**src/rtl/fetch_stage.sv**
```systemverilog
// RV32 instruction-fetch stage: owns the PC, keeps at most one imem read in flight and feeds decode through a 1-entry skid buffer.
// Optional macro FETCH_PERF_EN adds the o_fetch_count / o_redirect_count performance counters.
module fetch_stage #(
    parameter logic [31:0] RESET_PC = 32'h4000_0000,
    parameter logic [31:0] NOP_INST = 32'h0000_0013
) (
    input  logic        clk,
    input  logic        rst_n,
    input  logic [1:0]  i_pc_ctrl,
    input  logic        i_stall,
    input  logic [31:0] i_branch_target,
    input  logic [31:0] i_jalr_target,
    output logic        o_imem_req,
    output logic [31:0] o_imem_addr,
    input  logic        i_imem_ready,
    input  logic        i_imem_rvalid,
    input  logic [31:0] i_imem_rdata,
    output logic [31:0] o_inst_out,
    output logic [31:0] o_inst_pc,
    output logic        o_inst_valid,
    output logic        o_misalign
`ifdef FETCH_PERF_EN
    ,
    output logic [31:0] o_fetch_count,
    output logic [31:0] o_redirect_count
`endif
);

    typedef enum logic [1:0] {
        S_BOOT,
        S_ISSUE,
        S_WAIT,
        S_WAIT_KILL
    } state_t;

    state_t      r_state;
    state_t      w_next_state;
    logic [31:0] r_pc;
    logic [31:0] r_req_pc;
    logic [31:0] r_skid_inst;
    logic [31:0] r_skid_pc;
    logic        r_skid_valid;

    logic        w_redirect;
    logic [31:0] w_raw_target;
    logic [31:0] w_target;
    logic        w_in_wait;
    logic        w_deliver;
    logic        w_accept;

    // pc_ctrl 2 (JALR) and 3 (branch/JAL) both redirect; bit 0 picks the target source
    assign w_redirect   = i_pc_ctrl[1];
    assign w_raw_target = i_pc_ctrl[0] ? i_branch_target : i_jalr_target;
    assign w_target     = {w_raw_target[31:2], 2'b00};

    assign w_in_wait  = (r_state == S_WAIT) || (r_state == S_WAIT_KILL);
    assign o_imem_req = (r_state == S_ISSUE) && !w_redirect
                        && (i_pc_ctrl != 2'd1) && !r_skid_valid;
    assign w_accept   = o_imem_req && i_imem_ready;
    assign w_deliver  = i_imem_rvalid && (r_state == S_WAIT) && !w_redirect;
    assign o_imem_addr = r_pc;

    always_ff @(posedge clk or negedge rst_n) begin
        if (!rst_n) begin
            r_state <= S_BOOT;
        end else begin
            r_state <= w_next_state;
        end
    end

    always_comb begin
        w_next_state = r_state;
        case (r_state)
            S_BOOT:      w_next_state = S_ISSUE;
            S_ISSUE:     if (w_accept) w_next_state = S_WAIT;
            S_WAIT: begin
                if (i_imem_rvalid) begin
                    w_next_state = S_ISSUE;
                end else if (w_redirect) begin
                    w_next_state = S_WAIT_KILL;
                end
            end
            S_WAIT_KILL: if (i_imem_rvalid) w_next_state = S_ISSUE;
            default:     w_next_state = S_BOOT;
        endcase
    end

    always_ff @(posedge clk or negedge rst_n) begin
        if (!rst_n) begin
            r_pc       <= RESET_PC;
            r_req_pc   <= 32'h0;
            o_misalign <= 1'b0;
        end else begin
            o_misalign <= w_redirect && (w_raw_target[1:0] != 2'b00);
            if (w_redirect) begin
                r_pc <= w_target;
            end else if (w_accept) begin
                r_pc <= r_pc + 32'd4;
            end
            if (w_accept) begin
                r_req_pc <= r_pc;
            end
        end
    end

    // A response landing during a stall parks in the skid entry; it drains first once decode moves
    always_ff @(posedge clk or negedge rst_n) begin
        if (!rst_n) begin
            o_inst_out   <= NOP_INST;
            o_inst_pc    <= 32'h0;
            o_inst_valid <= 1'b0;
            r_skid_inst  <= 32'h0;
            r_skid_pc    <= 32'h0;
            r_skid_valid <= 1'b0;
        end else if (w_redirect) begin
            o_inst_valid <= 1'b0;
            r_skid_valid <= 1'b0;
        end else if (i_stall) begin
            if (w_deliver) begin
                r_skid_inst  <= i_imem_rdata;
                r_skid_pc    <= r_req_pc;
                r_skid_valid <= 1'b1;
            end
        end else if (r_skid_valid) begin
            o_inst_out   <= r_skid_inst;
            o_inst_pc    <= r_skid_pc;
            o_inst_valid <= 1'b1;
            r_skid_valid <= 1'b0;
        end else if (w_deliver) begin
            o_inst_out   <= i_imem_rdata;
            o_inst_pc    <= r_req_pc;
            o_inst_valid <= 1'b1;
        end else begin
            o_inst_valid <= 1'b0;
        end
    end

`ifdef FETCH_PERF_EN
    logic w_load;

    assign w_load = !w_redirect && !i_stall && (r_skid_valid || w_deliver);

    always_ff @(posedge clk or negedge rst_n) begin
        if (!rst_n) begin
            o_fetch_count    <= 32'h0;
            o_redirect_count <= 32'h0;
        end else begin
            if (w_load) begin
                o_fetch_count <= o_fetch_count + 32'd1;
            end
            if (w_redirect) begin
                o_redirect_count <= o_redirect_count + 32'd1;
            end
        end
    end
`endif

    // Read data may only arrive while a request is outstanding
    a_no_stray_rvalid: assert property (@(posedge clk) disable iff (!rst_n)
        i_imem_rvalid |-> w_in_wait);

endmodule

```
**config.mk**
```make
export PLATFORM = ihp-sg13g2
export DESIGN_NAME = fetch_stage
export DESIGN_NICKNAME = d
export VERILOG_FILES = /design/src/rtl/fetch_stage.sv
export SDC_FILE = /design/constraint.sdc
export NUM_CORES = 1
export LEC_CHECK = 0
export BUFFER_PORTS_ARGS = -buffer_cell sg13g2_buf_2
export CORE_AREA = 22 22 254 257
export DETAILED_ROUTE_END_ITERATION = 8
export DIE_AREA = 0 0 276 279
export SYNTH_ARGS = -nofsm -noshare
export SYNTH_HDL_FRONTEND = slang
export SYNTH_SLANG_ARGS = --single-unit
```
**constraint.sdc**
```tcl
create_clock -name clk -period 1.5 [get_ports clk]
set_input_delay 0.225 -clock clk [delete_from_list [all_inputs] [get_ports clk]]
set_output_delay 0.225 -clock clk [all_outputs]
set_load 0.05 [all_outputs]
```
* Yosys cells after proc, flatten, opt, wreduce, memory -nomap -nowiden *
Index checks and enable logic that the tools add are counted.

word-level totals
  logic and storage cells = 57
  flip-flop bits (word level) = 197
  input port bits = 103
  output and inout port bits = 99

operators by class
  multiplexer cells = 19
  bitwise gates (word level) = 2
  add/sub/neg operators = 1
  reduce and logical (&&, ||, !) cells = 16
  eq/ne operators = 9

operators by type and width
  kind                                            count
  2-to-1 mux 32 bit                               7
  adder 32 x 3 -> 32 bit (second input constant)  1
  AND reduction 3 bit                             3
  2-to-1 mux 2 bit                                4
  case mux 2 bit (4 select lines)                 1
  logical AND 1 bit                               7
  2-to-1 mux 1 bit                                7
  != test 2 bit (second input constant)           3
  nonzero test 2 bit                              3
  == test 2 bit (second input constant)           2
  != test 3 x 2 -> 1 bit (second input constant)  1
  != test 3 bit (second input constant)           1
  == test 2 x 1 -> 1 bit (second input constant)  1
  logical NOT 1 bit                               2
  logical NOT 2 bit                               1
  != test 2 x 1 -> 1 bit (second input constant)  1
  inverter 1 bit                                  2

* Longest topological paths before layout *
Gate-level depths: netlist (run 1).

  depth in word-level cells = 7
  depth in mapped cells = 7
  depth with buffers taken out = 5

* Worst setup path before layout (run 1) *
OpenSTA, ideal clock, no wires.

  kind = flip-flop to flip-flop
  from = reg r_pc[17] (netlist: o_imem_addr[17])
  to = reg r_pc[27] (netlist: o_imem_addr[27])
  library setup time = 0.139 ns
  buffers on the path = 2
  path slack = 0.047 ns
  clock period less this slack = 1.453 ns
  required time = 1.361 ns
  cell stages (with the launch flop) = 8
  data arrival time = 1.314 ns
  cell sequence = dfrbpq_1 and4_1 buf_2 nand4_1 buf_1 nor4_2 nand4_1 a221oi_1

on the way
  longest elaborated chain between the ends = 3

ends and longest elaborated chain
  what                    line  source
  start, declared         38    logic [31:0] r_pc;
  start signal, assigned  96    r_pc <= w_target;
  start signal, assigned  98    r_pc <= r_pc + 32'd4;
  adder 32 x 3 -> 32 bit  98
  2-to-1 mux 32 bit       97    end else if (w_accept) begin
  2-to-1 mux 32 bit       95    if (w_redirect) begin

Every way passes these cells. The select of a mux whose other input is x is not followed.
A chain may end at the register's enable or synchronous reset.

* Worst setup path in the final report (run 1) *
  from = reg r_pc[18] (netlist: o_imem_addr[18])
  to = reg r_pc[23] (netlist: o_imem_addr[23])

The elaborated chain is that of the path after synthesis.

==> results.yml, run 1 <==
power_and_ir_drop:
  vdd_drop_max_mv: 7.161
  seqPwrFrac_pct: 54.4
  p_switching_uw: 3065
  power.leakage_uw: 2.217
  pwr-share-clk_pct: 32.3
  pwr_density_cell_nw_per_um2: 735.9
  p_int_uw: 11670
  switching_share_pct: 20.80
  combPwrFrac_pct: 13.3
detailed_routing:
  vias: 6695
  drt_wl_total_mm: 35.14
  postRouteAntennaNets: 0
  via_per_inst: 5.914
  routedWlPerCell_um: 31.04
  drcViolationCount: 0
  drt_iter0_drc: 213
  first_pass_iters: 5
cells_and_area:
  area_growth_pct: 25.35
  antenna_cells: 0
  layout.nets: 1234
  fillerInstances: 3343
  layout-drive-gt1-share_pct: 24.82
  fin_area_um2: 20020
placed_design:
  place_area_um2: 18420
  gp_congestion: 0.5577
  dp.final_hpwl_mm: 28.16
  portBuffers: 197
logic_synthesis:
  yosysSeqAreaShare_pct: 57.97
  synth.area.top_cells: "dfrbpq_1 58%, mux2_1 15%, a21oi_1 6.9%, nor2b_1 3.4%, nor2_1 3.0%"
  yosysWarningCount: 1
  yosysMostFrequentCell: "dfrbpq_1"
  syn_avg_cell_area_um2: 20.09
  synth-seq-cells: 189
  yosys-top-cells-count: "189 x dfrbpq_1, 129 x mux2_1, 122 x a21oi_1, 66 x nor2_1, 60 x nor2b_1"
  synth.top_cell.area_share_pct: 57.97
  yosysTopAreaCell: "dfrbpq_1"
  synth-main-ff-cell: "dfrbpq_1"
  ys_types: 28
  mappedNetlistArea_um2: 15970
  netlist_instances: 795
floorplanning:
  taps: 0
  ioPinCount: 202
  fp.dieW_um: 276
  die_y_um: 279
  rows: 61
  core-area_um2: 53460
  initial_core_util_pct: 29.88
  dieArea_um2: 77000
setup_path:
  crit_type: "flop to flop"
  crit_fanout: 6
  r2r_setup_slack_ns: 0.09
  max_stage_delay_ns: 0.24
  start_kind: "flop"
  r2r-start: "o_imem_addr[18]$_DFFE_PN0P_"
  path_cells: "and4_1, nand4_1, buf_1, nor4_1, xnor2_1, o21ai_1"
  reg2reg_to: "o_imem_addr[23]$_DFFE_PN0P_"
  worst_ep_required_time_ns: 1.75
  slowest_stage: "and4_1"
  crit_buf_inv: 1
  arrival_ns: 1.67
  timing.reg2reg.worst_path_depth: 6
  endpoint_kind: "flop"
  path_delay_family: "simple AND/OR/NAND/NOR gates"
clocking:
  cts_sinks: 189
  cts_buffers: 49
  clock_latency_ns: 0.38
  clock_path_buffers: 3
  clk_pin_slew_worst_paths_ns: 0.03
  cts_htree_levels: 5
  tritoncts: "built"
  clockRootBuffer: "buf_8"
timing:
  fanout_violations: 1
  clock_skew_ns: 0.01314
  slew_viol_final: 0
  fin_tns_setup_ns: 0
  period_share_pct: 94.29
  relSlewSlack_pct: 89.98
  finalHoldViolCount: 0
  max_freq_ghz: 0.7071
  worstMarginPinSlew_ns: 0.2513
  finalCriticalPeriod_ns: 1.414
  rsz0062_at_grt: "no"
  setup_violations: 0
run_status:
  status: "finished, violations left"
  violations: "max-fanout violations"
min_path:
  min_path_type: "input port to flop"
  hold_start: "i_imem_rvalid"
  min_to: "r_state[1]$_DFFE_PN0P_"
  holdPathStages: 2
grt:
  grtUsageTotal_pct: 6.025
  grt_max_degree: 17
  globalRoute.totalOverflow: 0
  grt_pass1_vias: 7358
  grt_pass1_wl_mm: 52.70
  antenna_found_initial: 0
job:
  maxCapViolCount: 0
[worst max path at each step]
| stage | startpoint | end | cells after the start |
|---|---|---|---|
| after floorplan | o_imem_addr[17]$_DFFE_PN0P_ | o_imem_addr[27]$_DFFE_PN0P_ | 7 |
| after global placement | i_pc_ctrl[0] | o_imem_addr[30]$_DFFE_PN1P_ | 7 |
| after detailed placement | i_pc_ctrl[1] | r_skid_inst[5]$_DFFE_PN0P_ | 8 |
| after CTS | r_state[1]$_DFFE_PN0P_ | o_inst_out[10]$_DFFE_PN0P_ | 8 |
| after global routing | o_imem_addr[18]$_DFFE_PN0P_ | o_imem_addr[30]$_DFFE_PN1P_ | 6 |
| final | o_imem_addr[18]$_DFFE_PN0P_ | o_imem_addr[23]$_DFFE_PN0P_ | 6 |
[worst register-to-register path: stages (launching register included)]
cell,delay [ns]
dfrbpq_1,0.21
and4_1,0.24
nand4_1,0.24
buf_1,0.18
nor4_1,0.22
xnor2_1,0.14
o21ai_1,0.07
[power by group through the flow]
stage | sequential, µW | clock (µW) | combinational [µW]
global placement | 8070 | 0 | 1980
floorplan | 8550 | 0 | 750
detailed placement | 8080 | 0 | 1990
global route | 8090 | 5070 | 2150
finish | 8010 | 4760 | 1960
CTS | 8030 | 4850 | 2000
[state kept, by name, indices dropped and copies added, names as in the netlist]
name	flops
o_inst_out	32
r_skid_inst	32
o_imem_addr	30
o_inst_pc	30
r_req_pc	30
r_skid_pc	30
r_state	2
o_inst_valid	1
o_misalign	1
r_skid_valid	1
[metal layers]
layer	part of all wire (%)	GRT usage, %	routed length (µm)
Metal5	0	0	0
Metal4	1.9	0	665
Metal3	48	10.36	16790
Metal2	50	14.13	17690
[repair_timing]
action / CTS / global route
resized for setup: 1 / 1
setup buffers: 0 / 0
hold buffers: 1 / 4
endpoints found under the setup margin: 18 / 14
endpoints found under the hold margin: 1 / 4
[final cells by class]
| cell class | instances | area (µm²) | share of cell area [%] |
|---|---|---|---|
| Tie cell | 4 | 29.03 | 0.1450 |
| Sequential cell | 189 | 9259 | 46.24 |
| Clock buffer | 49 | 1504 | 7.512 |
| Multi-Input combinational cell | 528 | 6075 | 30.34 |
| Clock inverter | 3 | 16.33 | 0.08156 |
| Timing Repair Buffer | 347 | 3074 | 15.35 |
| Inverter | 12 | 65.32 | 0.3262 |
[kinds of logic (layout without fill, tap and decap cells)]
kind of cell	after synthesis	after routing	synth area share [%]
and+or+nand+nor	219	219	12.06
DFF	189	189	57.97
AOI/OAI and AO/OA	151	151	8.633
muxes	129	129	14.65
buffers and inverters	77	411	3.999
xor gates and xnor gates	29	29	2.635
other	1	4	0.04544
[stage by stage]
step	hold slack (ns)	total power, µW	std cells	util [%]	setup slack [ns]
CTS	0.001009	14880	1128	37.32	0.07480
detailed placement	0.2765	10070	1076	34.45	-0.2687
floorplan	0.2575	9296	798	-	0.04680
global route	0.002010	15300	1132	37.45	0.004931
finish	0.04134	14730	1132	37.45	0.08570
global placement	0.2790	10040	1074	34.43	0.1170
[placed cells by master, fill, tap and decap left out, types with 10 or more instances in the layout]
cell type	instances
buf_16	16
nor2b_1	60
o21ai_1	27
buf_1	113
mux2_1	129
a21oi_1	122
nand3_1	10
nand4_1	16
buf_8	38
xnor2_1	24
buf_2	220
dfrbpq_1	189
inv_1	15
nand2_1	27
nor2_1	66
Note: power is estimated with default switching activity, not from simulation.
==> inputs of run 2 (changes only) <==
- CORE_AREA: 22 22 254 257 -> 22 22 281 233
- DIE_AREA: 0 0 276 279 -> 0 0 303 255
- SETUP_SLACK_MARGIN: unset -> 0.4
==> run 2 against run 1 <==
Effect of this change: the run still ends with max-fanout violations unresolved; routed wire length is 11% higher; clock-buffer cell count up 3; global-route usage increased by 0.25 points; die area grew 0.34%; largest cell class unchanged; largest power group unchanged.
==> results.yml, run 2 (synthesis results as in run 1) <==
clocking:
  clockRootBuffer: "buf_8"
  cts_sinks: 189
  holdBufCountCts: 0
  cts_htree_levels: 5
  cts_buffers: 49
  clock_latency_ns: 0.37
  clock_path_buffers: 3
  clk_pin_slew_worst_paths_ns: 0.03
  tritoncts: "built"
floorplanning:
  ioPinCount: 202
  core-area_um2: 53790
  dieArea_um2: 77270
  die_y_um: 255
  rows: 55
  initial_core_util_pct: 29.69
  fp.dieW_um: 303
  taps: 0
setup_path:
  cpMostUsedCell: "buf_1"
  startpoint: "r_state[0]$_DFFE_PN0P_"
  arrival_ns: 1.53
  endpoint_kind: "flop"
  max_stage_delay_ns: 0.19
  crit_type: "flop to flop"
  slowest_stage: "dfrbpq_2"
  r2r-start: "r_state[0]$_DFFE_PN0P_"
  path_delay_family: "simple AND/OR/NAND/NOR gates"
  worst_ep_required_time_ns: 1.75
  r2r_setup_slack_ns: 0.22
  path_cells: "nor2b_2, buf_1, buf_1, nand4_1, buf_4, nor4_2, xnor2_1, o21ai_1"
  start_kind: "flop"
  crit_buf_inv: 3
  crit_fanout: 4
cells_and_area:
  layout_common_cells: "216 x buf_2, 165 x dfrbpq_1, 129 x mux2_1, 95 x buf_1, 91 x a21oi_1"
  layout-drive-gt1-share_pct: 40.82
  top_regs: "o_inst_out (32), r_skid_inst (32)"
  layout.nets: 1292
  area_growth_pct: 45.04
  fin_area_um2: 23170
  antenna_cells: 0
  final_common_cell: "buf_2"
detailed_routing:
  routedWlPerCell_um: 32.82
  via_per_inst: 5.915
  vias: 7056
  drcViolationCount: 0
  drt_iter0_drc: 342
  postRouteAntennaNets: 0
  drt_wl_total_mm: 39.16
  first_pass_iters: 4
grt:
  grt_pass1_wl_mm: 55.12
  grtUsageTotal_pct: 6.277
  grt_pass1_vias: 7354
  antenna_found_initial: 0
  grt_max_degree: 17
  globalRoute.totalOverflow: 0
timing:
  relSlewSlack_pct: 90.04
  setup_violations: 0
  max_freq_ghz: 0.7831
  finalCriticalPeriod_ns: 1.277
  finalHoldViolCount: 0
  slew_viol_final: 0
  rsz0062_at_grt: "yes"
  period_share_pct: 85.14
  worstMarginPinSlew_ns: 0.2496
  setup_slack_ns: 0.2229
  clock_skew_ns: 0.004536
  fin_tns_setup_ns: 0
  fanout_violations: 1
min_path:
  hold_start: "i_imem_rvalid"
  min_path_type: "input port to flop"
job:
  maxCapViolCount: 0
placed_design:
  gp_congestion: 0.5546
  dp.final_hpwl_mm: 28.52
  portBuffers: 197
  pre_cts_slack_ns: 0.1196
  place_area_um2: 18350
power_and_ir_drop:
  power.leakage_uw: 2.152
  total_power_uw: 15130
  vdd_drop_max_mv: 8.886
  pwr_density_cell_nw_per_um2: 653.1
run_status:
  violations: "max-fanout violations"
  status: "finished, violations left"
run 2: changes by cell type in the layout (fill, tap and decap cells not counted), moves of 7 or more:
| cell | change |
|---|---|
| a21oi_1 | -31 |
| dfrbpq_2 | +24 |
| a21oi_2 | +31 |
| buf_8 | +38 |
| buf_4 | +9 |
| nor2_1 | -39 |
| nor2_2 | +39 |
| dfrbpq_1 | -24 |
| nor4_2 | +7 |
| buf_16 | +41 |
| buf_1 | -18 |
| nor4_1 | -7 |
run 2: layer usage:
layer   wire, µm  track usage (%)
Metal3     17350            10.63
Metal2     21260            14.92
Metal4       539                0
Metal5         0                0
run 2: through the flow:
stage	std cells	utilization, %	hold WS, ns
after floorplan	798	-	0.2575
after global placement	1057	34.11	0.2685
after detailed placement	1058	34.12	0.2707
after CTS	1157	38.38	0.01137
after global routing	1193	43.07	0.008248
final	1193	43.07	0.04314
run 2: cell type report:
class / instances / area (µm²)
Sequential cell: 189 / 9302
Tie cell: 4 / 29.03
Fill cell: 3077 / 30620
Clock inverter: 3 / 16.33
Inverter: 12 / 67.13
Multi-Input combinational cell: 528 / 6535
Timing Repair Buffer: 405 / 5690
Clock buffer: 52 / 1526
run 2: worst paths after layout:
| path | cells after the start | to |
|---|---|---|
| setup / recovery | 8 | o_imem_addr[23]$_DFFE_PN0P_ |
| hold / removal | 2 | r_state[1]$_DFFE_PN0P_ |
| setup reg to reg | 8 | o_imem_addr[23]$_DFFE_PN0P_ |
| hold reg to reg | 1 | r_req_pc[30]$_DFFE_PN0P_ |
| max in group asynchronous | 5 | r_skid_pc[8]$_DFFE_PN0P_ |
| min in group asynchronous | 2 | r_skid_pc[25]$_DFFE_PN0P_ |
run 2: what timing repair did:
action | 4_1_cts | 5_1_grt
cloned | 0 | 0
endpoints found under the setup margin | 170 | 180
resized for setup | 88 | 255
setup buffers | 44 | 36
pin swaps | 33 | 17
run 2: report_power, final:
group / total, µW / internal, µW / switching (µW)
Combinational: 2250 / 953 / 1300
Clock: 4810 / 3190 / 1610
Sequential: 8070 / 7740 / 331
Total: 15100 / 11900 / 3240
run 2: worst register-to-register path, delay by kind of cell (launching register included):
kind / cells / stage delay (ns)
buffers and inverters: 3 / 0.31
DFF: 1 / 0.19
AOI/OAI and AO/OA: 1 / 0.07
and+or+nand+nor: 3 / 0.45
xor gates and xnor gates: 1 / 0.13
==> inputs of run 3 (changes only) <==
- CTS_BUF_LIST: unset -> sg13g2_buf_4 sg13g2_buf_8
- SETUP_SLACK_MARGIN: 0.4 -> unset
==> run 3 against run 2 <==
Effect of this change: the flow still finishes with violations (max-fanout violations); first-iteration DRC count fell by 46%; maximum frequency fell by 7.6%; clock skew barely moved; clock power fell by 20%; die area did not move; critical path depth fell by 2; sequential power fell by 0.7%.
==> results.yml, run 3 (synthesis results as in run 1) <==
detailed_routing:
  drcViolationCount: 0
  routedWlPerCell_um: 31.62
  via_per_inst: 5.906
  first_pass_iters: 4
  postRouteAntennaNets: 0
  drt_iter0_drc: 183
  vias: 6638
  drt_wl_total_mm: 35.54
floorplanning:
  core-area_um2: 53790
  taps: 0
  dieArea_um2: 77270
  rows: 55
  fp.dieW_um: 303
  die_y_um: 255
  ioPinCount: 202
  initial_core_util_pct: 29.69
clocking:
  clk_pin_slew_worst_paths_ns: 0.03
  clockRootBuffer: "buf_8"
  cts-resized-gates: 0
  postCtsSetupBuffers: 0
  cts_htree_levels: 5
  cts_buffers: 49
  clock_latency_ns: 0.31
  holdBufCountCts: 0
  tritoncts: "built"
  cts_sinks: 189
  clock_path_buffers: 3
placed_design:
  portBuffers: 197
  dpl.cell_count: 1072
  gp_congestion: 0.5456
  dp.final_hpwl_mm: 28.51
cells_and_area:
  multi_input_comb_area_um2: 6075
  layout-drive-gt1-share_pct: 24.38
  finalNonFillerCells: 1124
  fillerInstances: 3387
  layout_common_cells: "206 x buf_2, 189 x dfrbpq_1, 129 x mux2_1, 122 x a21oi_1, 117 x buf_1"
  layout.nets: 1226
  top_regs: "o_inst_out (32), r_skid_inst (32)"
  antenna_cells: 0
  final_common_cell: "buf_2"
  area_growth_pct: 23.14
  register_area_um2: 9259
timing:
  slew_viol_final: 0
  max_freq_ghz: 0.7232
  fin_tns_setup_ns: 0
  finalCriticalPeriod_ns: 1.383
  setup_violations: 0
  fanout_violations: 1
  finalHoldViolCount: 0
  clock_skew_ns: 0.004906
  rsz0062_at_grt: "no"
  period_share_pct: 92.19
  worstMarginPinSlew_ns: 0.2709
  relSlewSlack_pct: 89.20
grt:
  antenna_found_initial: 0
  grt_pass1_wl_mm: 52.98
  grtUsageTotal_pct: 6.014
  globalRoute.totalOverflow: 0
  grt_pass1_vias: 7215
  grt_max_degree: 17
setup_path:
  crit_type: "flop to flop"
  endpoint_kind: "flop"
  start_kind: "flop"
  worst_ep_required_time_ns: 1.67
  arrival_ns: 1.55
  crit_fanout: 8
power_and_ir_drop:
  vdd_drop_max_mv: 7.731
  power.leakage_uw: 2.254
  pwr_density_cell_nw_per_um2: 702.8
  total_power_uw: 13820
run_status:
  violations: "max-fanout violations"
  status: "finished, violations left"
job:
  maxCapViolCount: 0
min_path:
  min_path_type: "input port to flop"
==> run 3: changes by cell type in the layout (fill, tap and decap cells not counted), sizes merged <==
cell,previous run,this run
buf,457,388
==> run 3: path summary, 6_finish.rpt <==
| path | start | to | slack (ns) | depth (start not counted) |
|---|---|---|---|---|
| worst max register to register | o_imem_addr[17]$_DFFE_PN0P_ | o_imem_addr[27]$_DFFE_PN0P_ | 0.12 | 6 |
| worst min-delay path | i_imem_rvalid | r_state[1]$_DFFE_PN0P_ | 0.09 | 2 |
| worst max-delay path | o_imem_addr[17]$_DFFE_PN0P_ | o_imem_addr[27]$_DFFE_PN0P_ | 0.12 | 6 |
| max in group asynchronous | rst_n | r_req_pc[24]$_DFFE_PN0P_ | 0.76 | 3 |
| min in group asynchronous | rst_n | r_req_pc[29]$_DFFE_PN0P_ | 0.18 | 1 |
| worst min register to register | o_imem_addr[30]$_DFFE_PN1P_ | r_req_pc[30]$_DFFE_PN0P_ | 0.29 | 1 |
==> run 3: through the flow <==
stage	worst slack [ns]	utilization, %	instance area (µm²)	hold slack, ns
after CTS	0.09234	36.55	19660	0.06958
after global placement	0.1069	34.37	18490	0.2789
final	0.1172	36.57	19670	0.09291
after floorplan	0.04680	-	15990	0.2575
after detailed placement	0.1064	34.37	18490	0.2840
after global routing	0.02472	36.57	19670	0.06103
==> run 3: power breakdown <==
group | switching, µW | internal (µW)
combinational | 1200 | 773
sequential | 293 | 7720
clock | 1430 | 2400
==> run 3: layout make-up <==
class                      count  share of cell area, %
clock buffer                  49                  5.876
clock inverter                 3                0.08303
inverter                      12                 0.3321
multi-input combinational    528                  30.89
sequential                   189                  47.08
tie                            4                 0.1476
timing repair buffer         339                  15.60
==> run 3: layer usage <==
layer	part of all wire, %	GRT usage (%)	wire length (µm)	vias up
Metal1	-	-	-	3566
Metal4	1.2	0.06684	442	0
Metal3	45	9.911	16100	49
Metal2	53	14.58	19000	3023
Metal5	0	0	0	-
==> run 3: worst max-delay path, stage by stage, from the launching register on <==
cell and delay (ns):
dfrbpq_1 0.18, and4_1 0.24, nand4_1 0.14, buf_1 0.18
nor4_2 0.20, nand4_1 0.16, a221oi_1 0.15
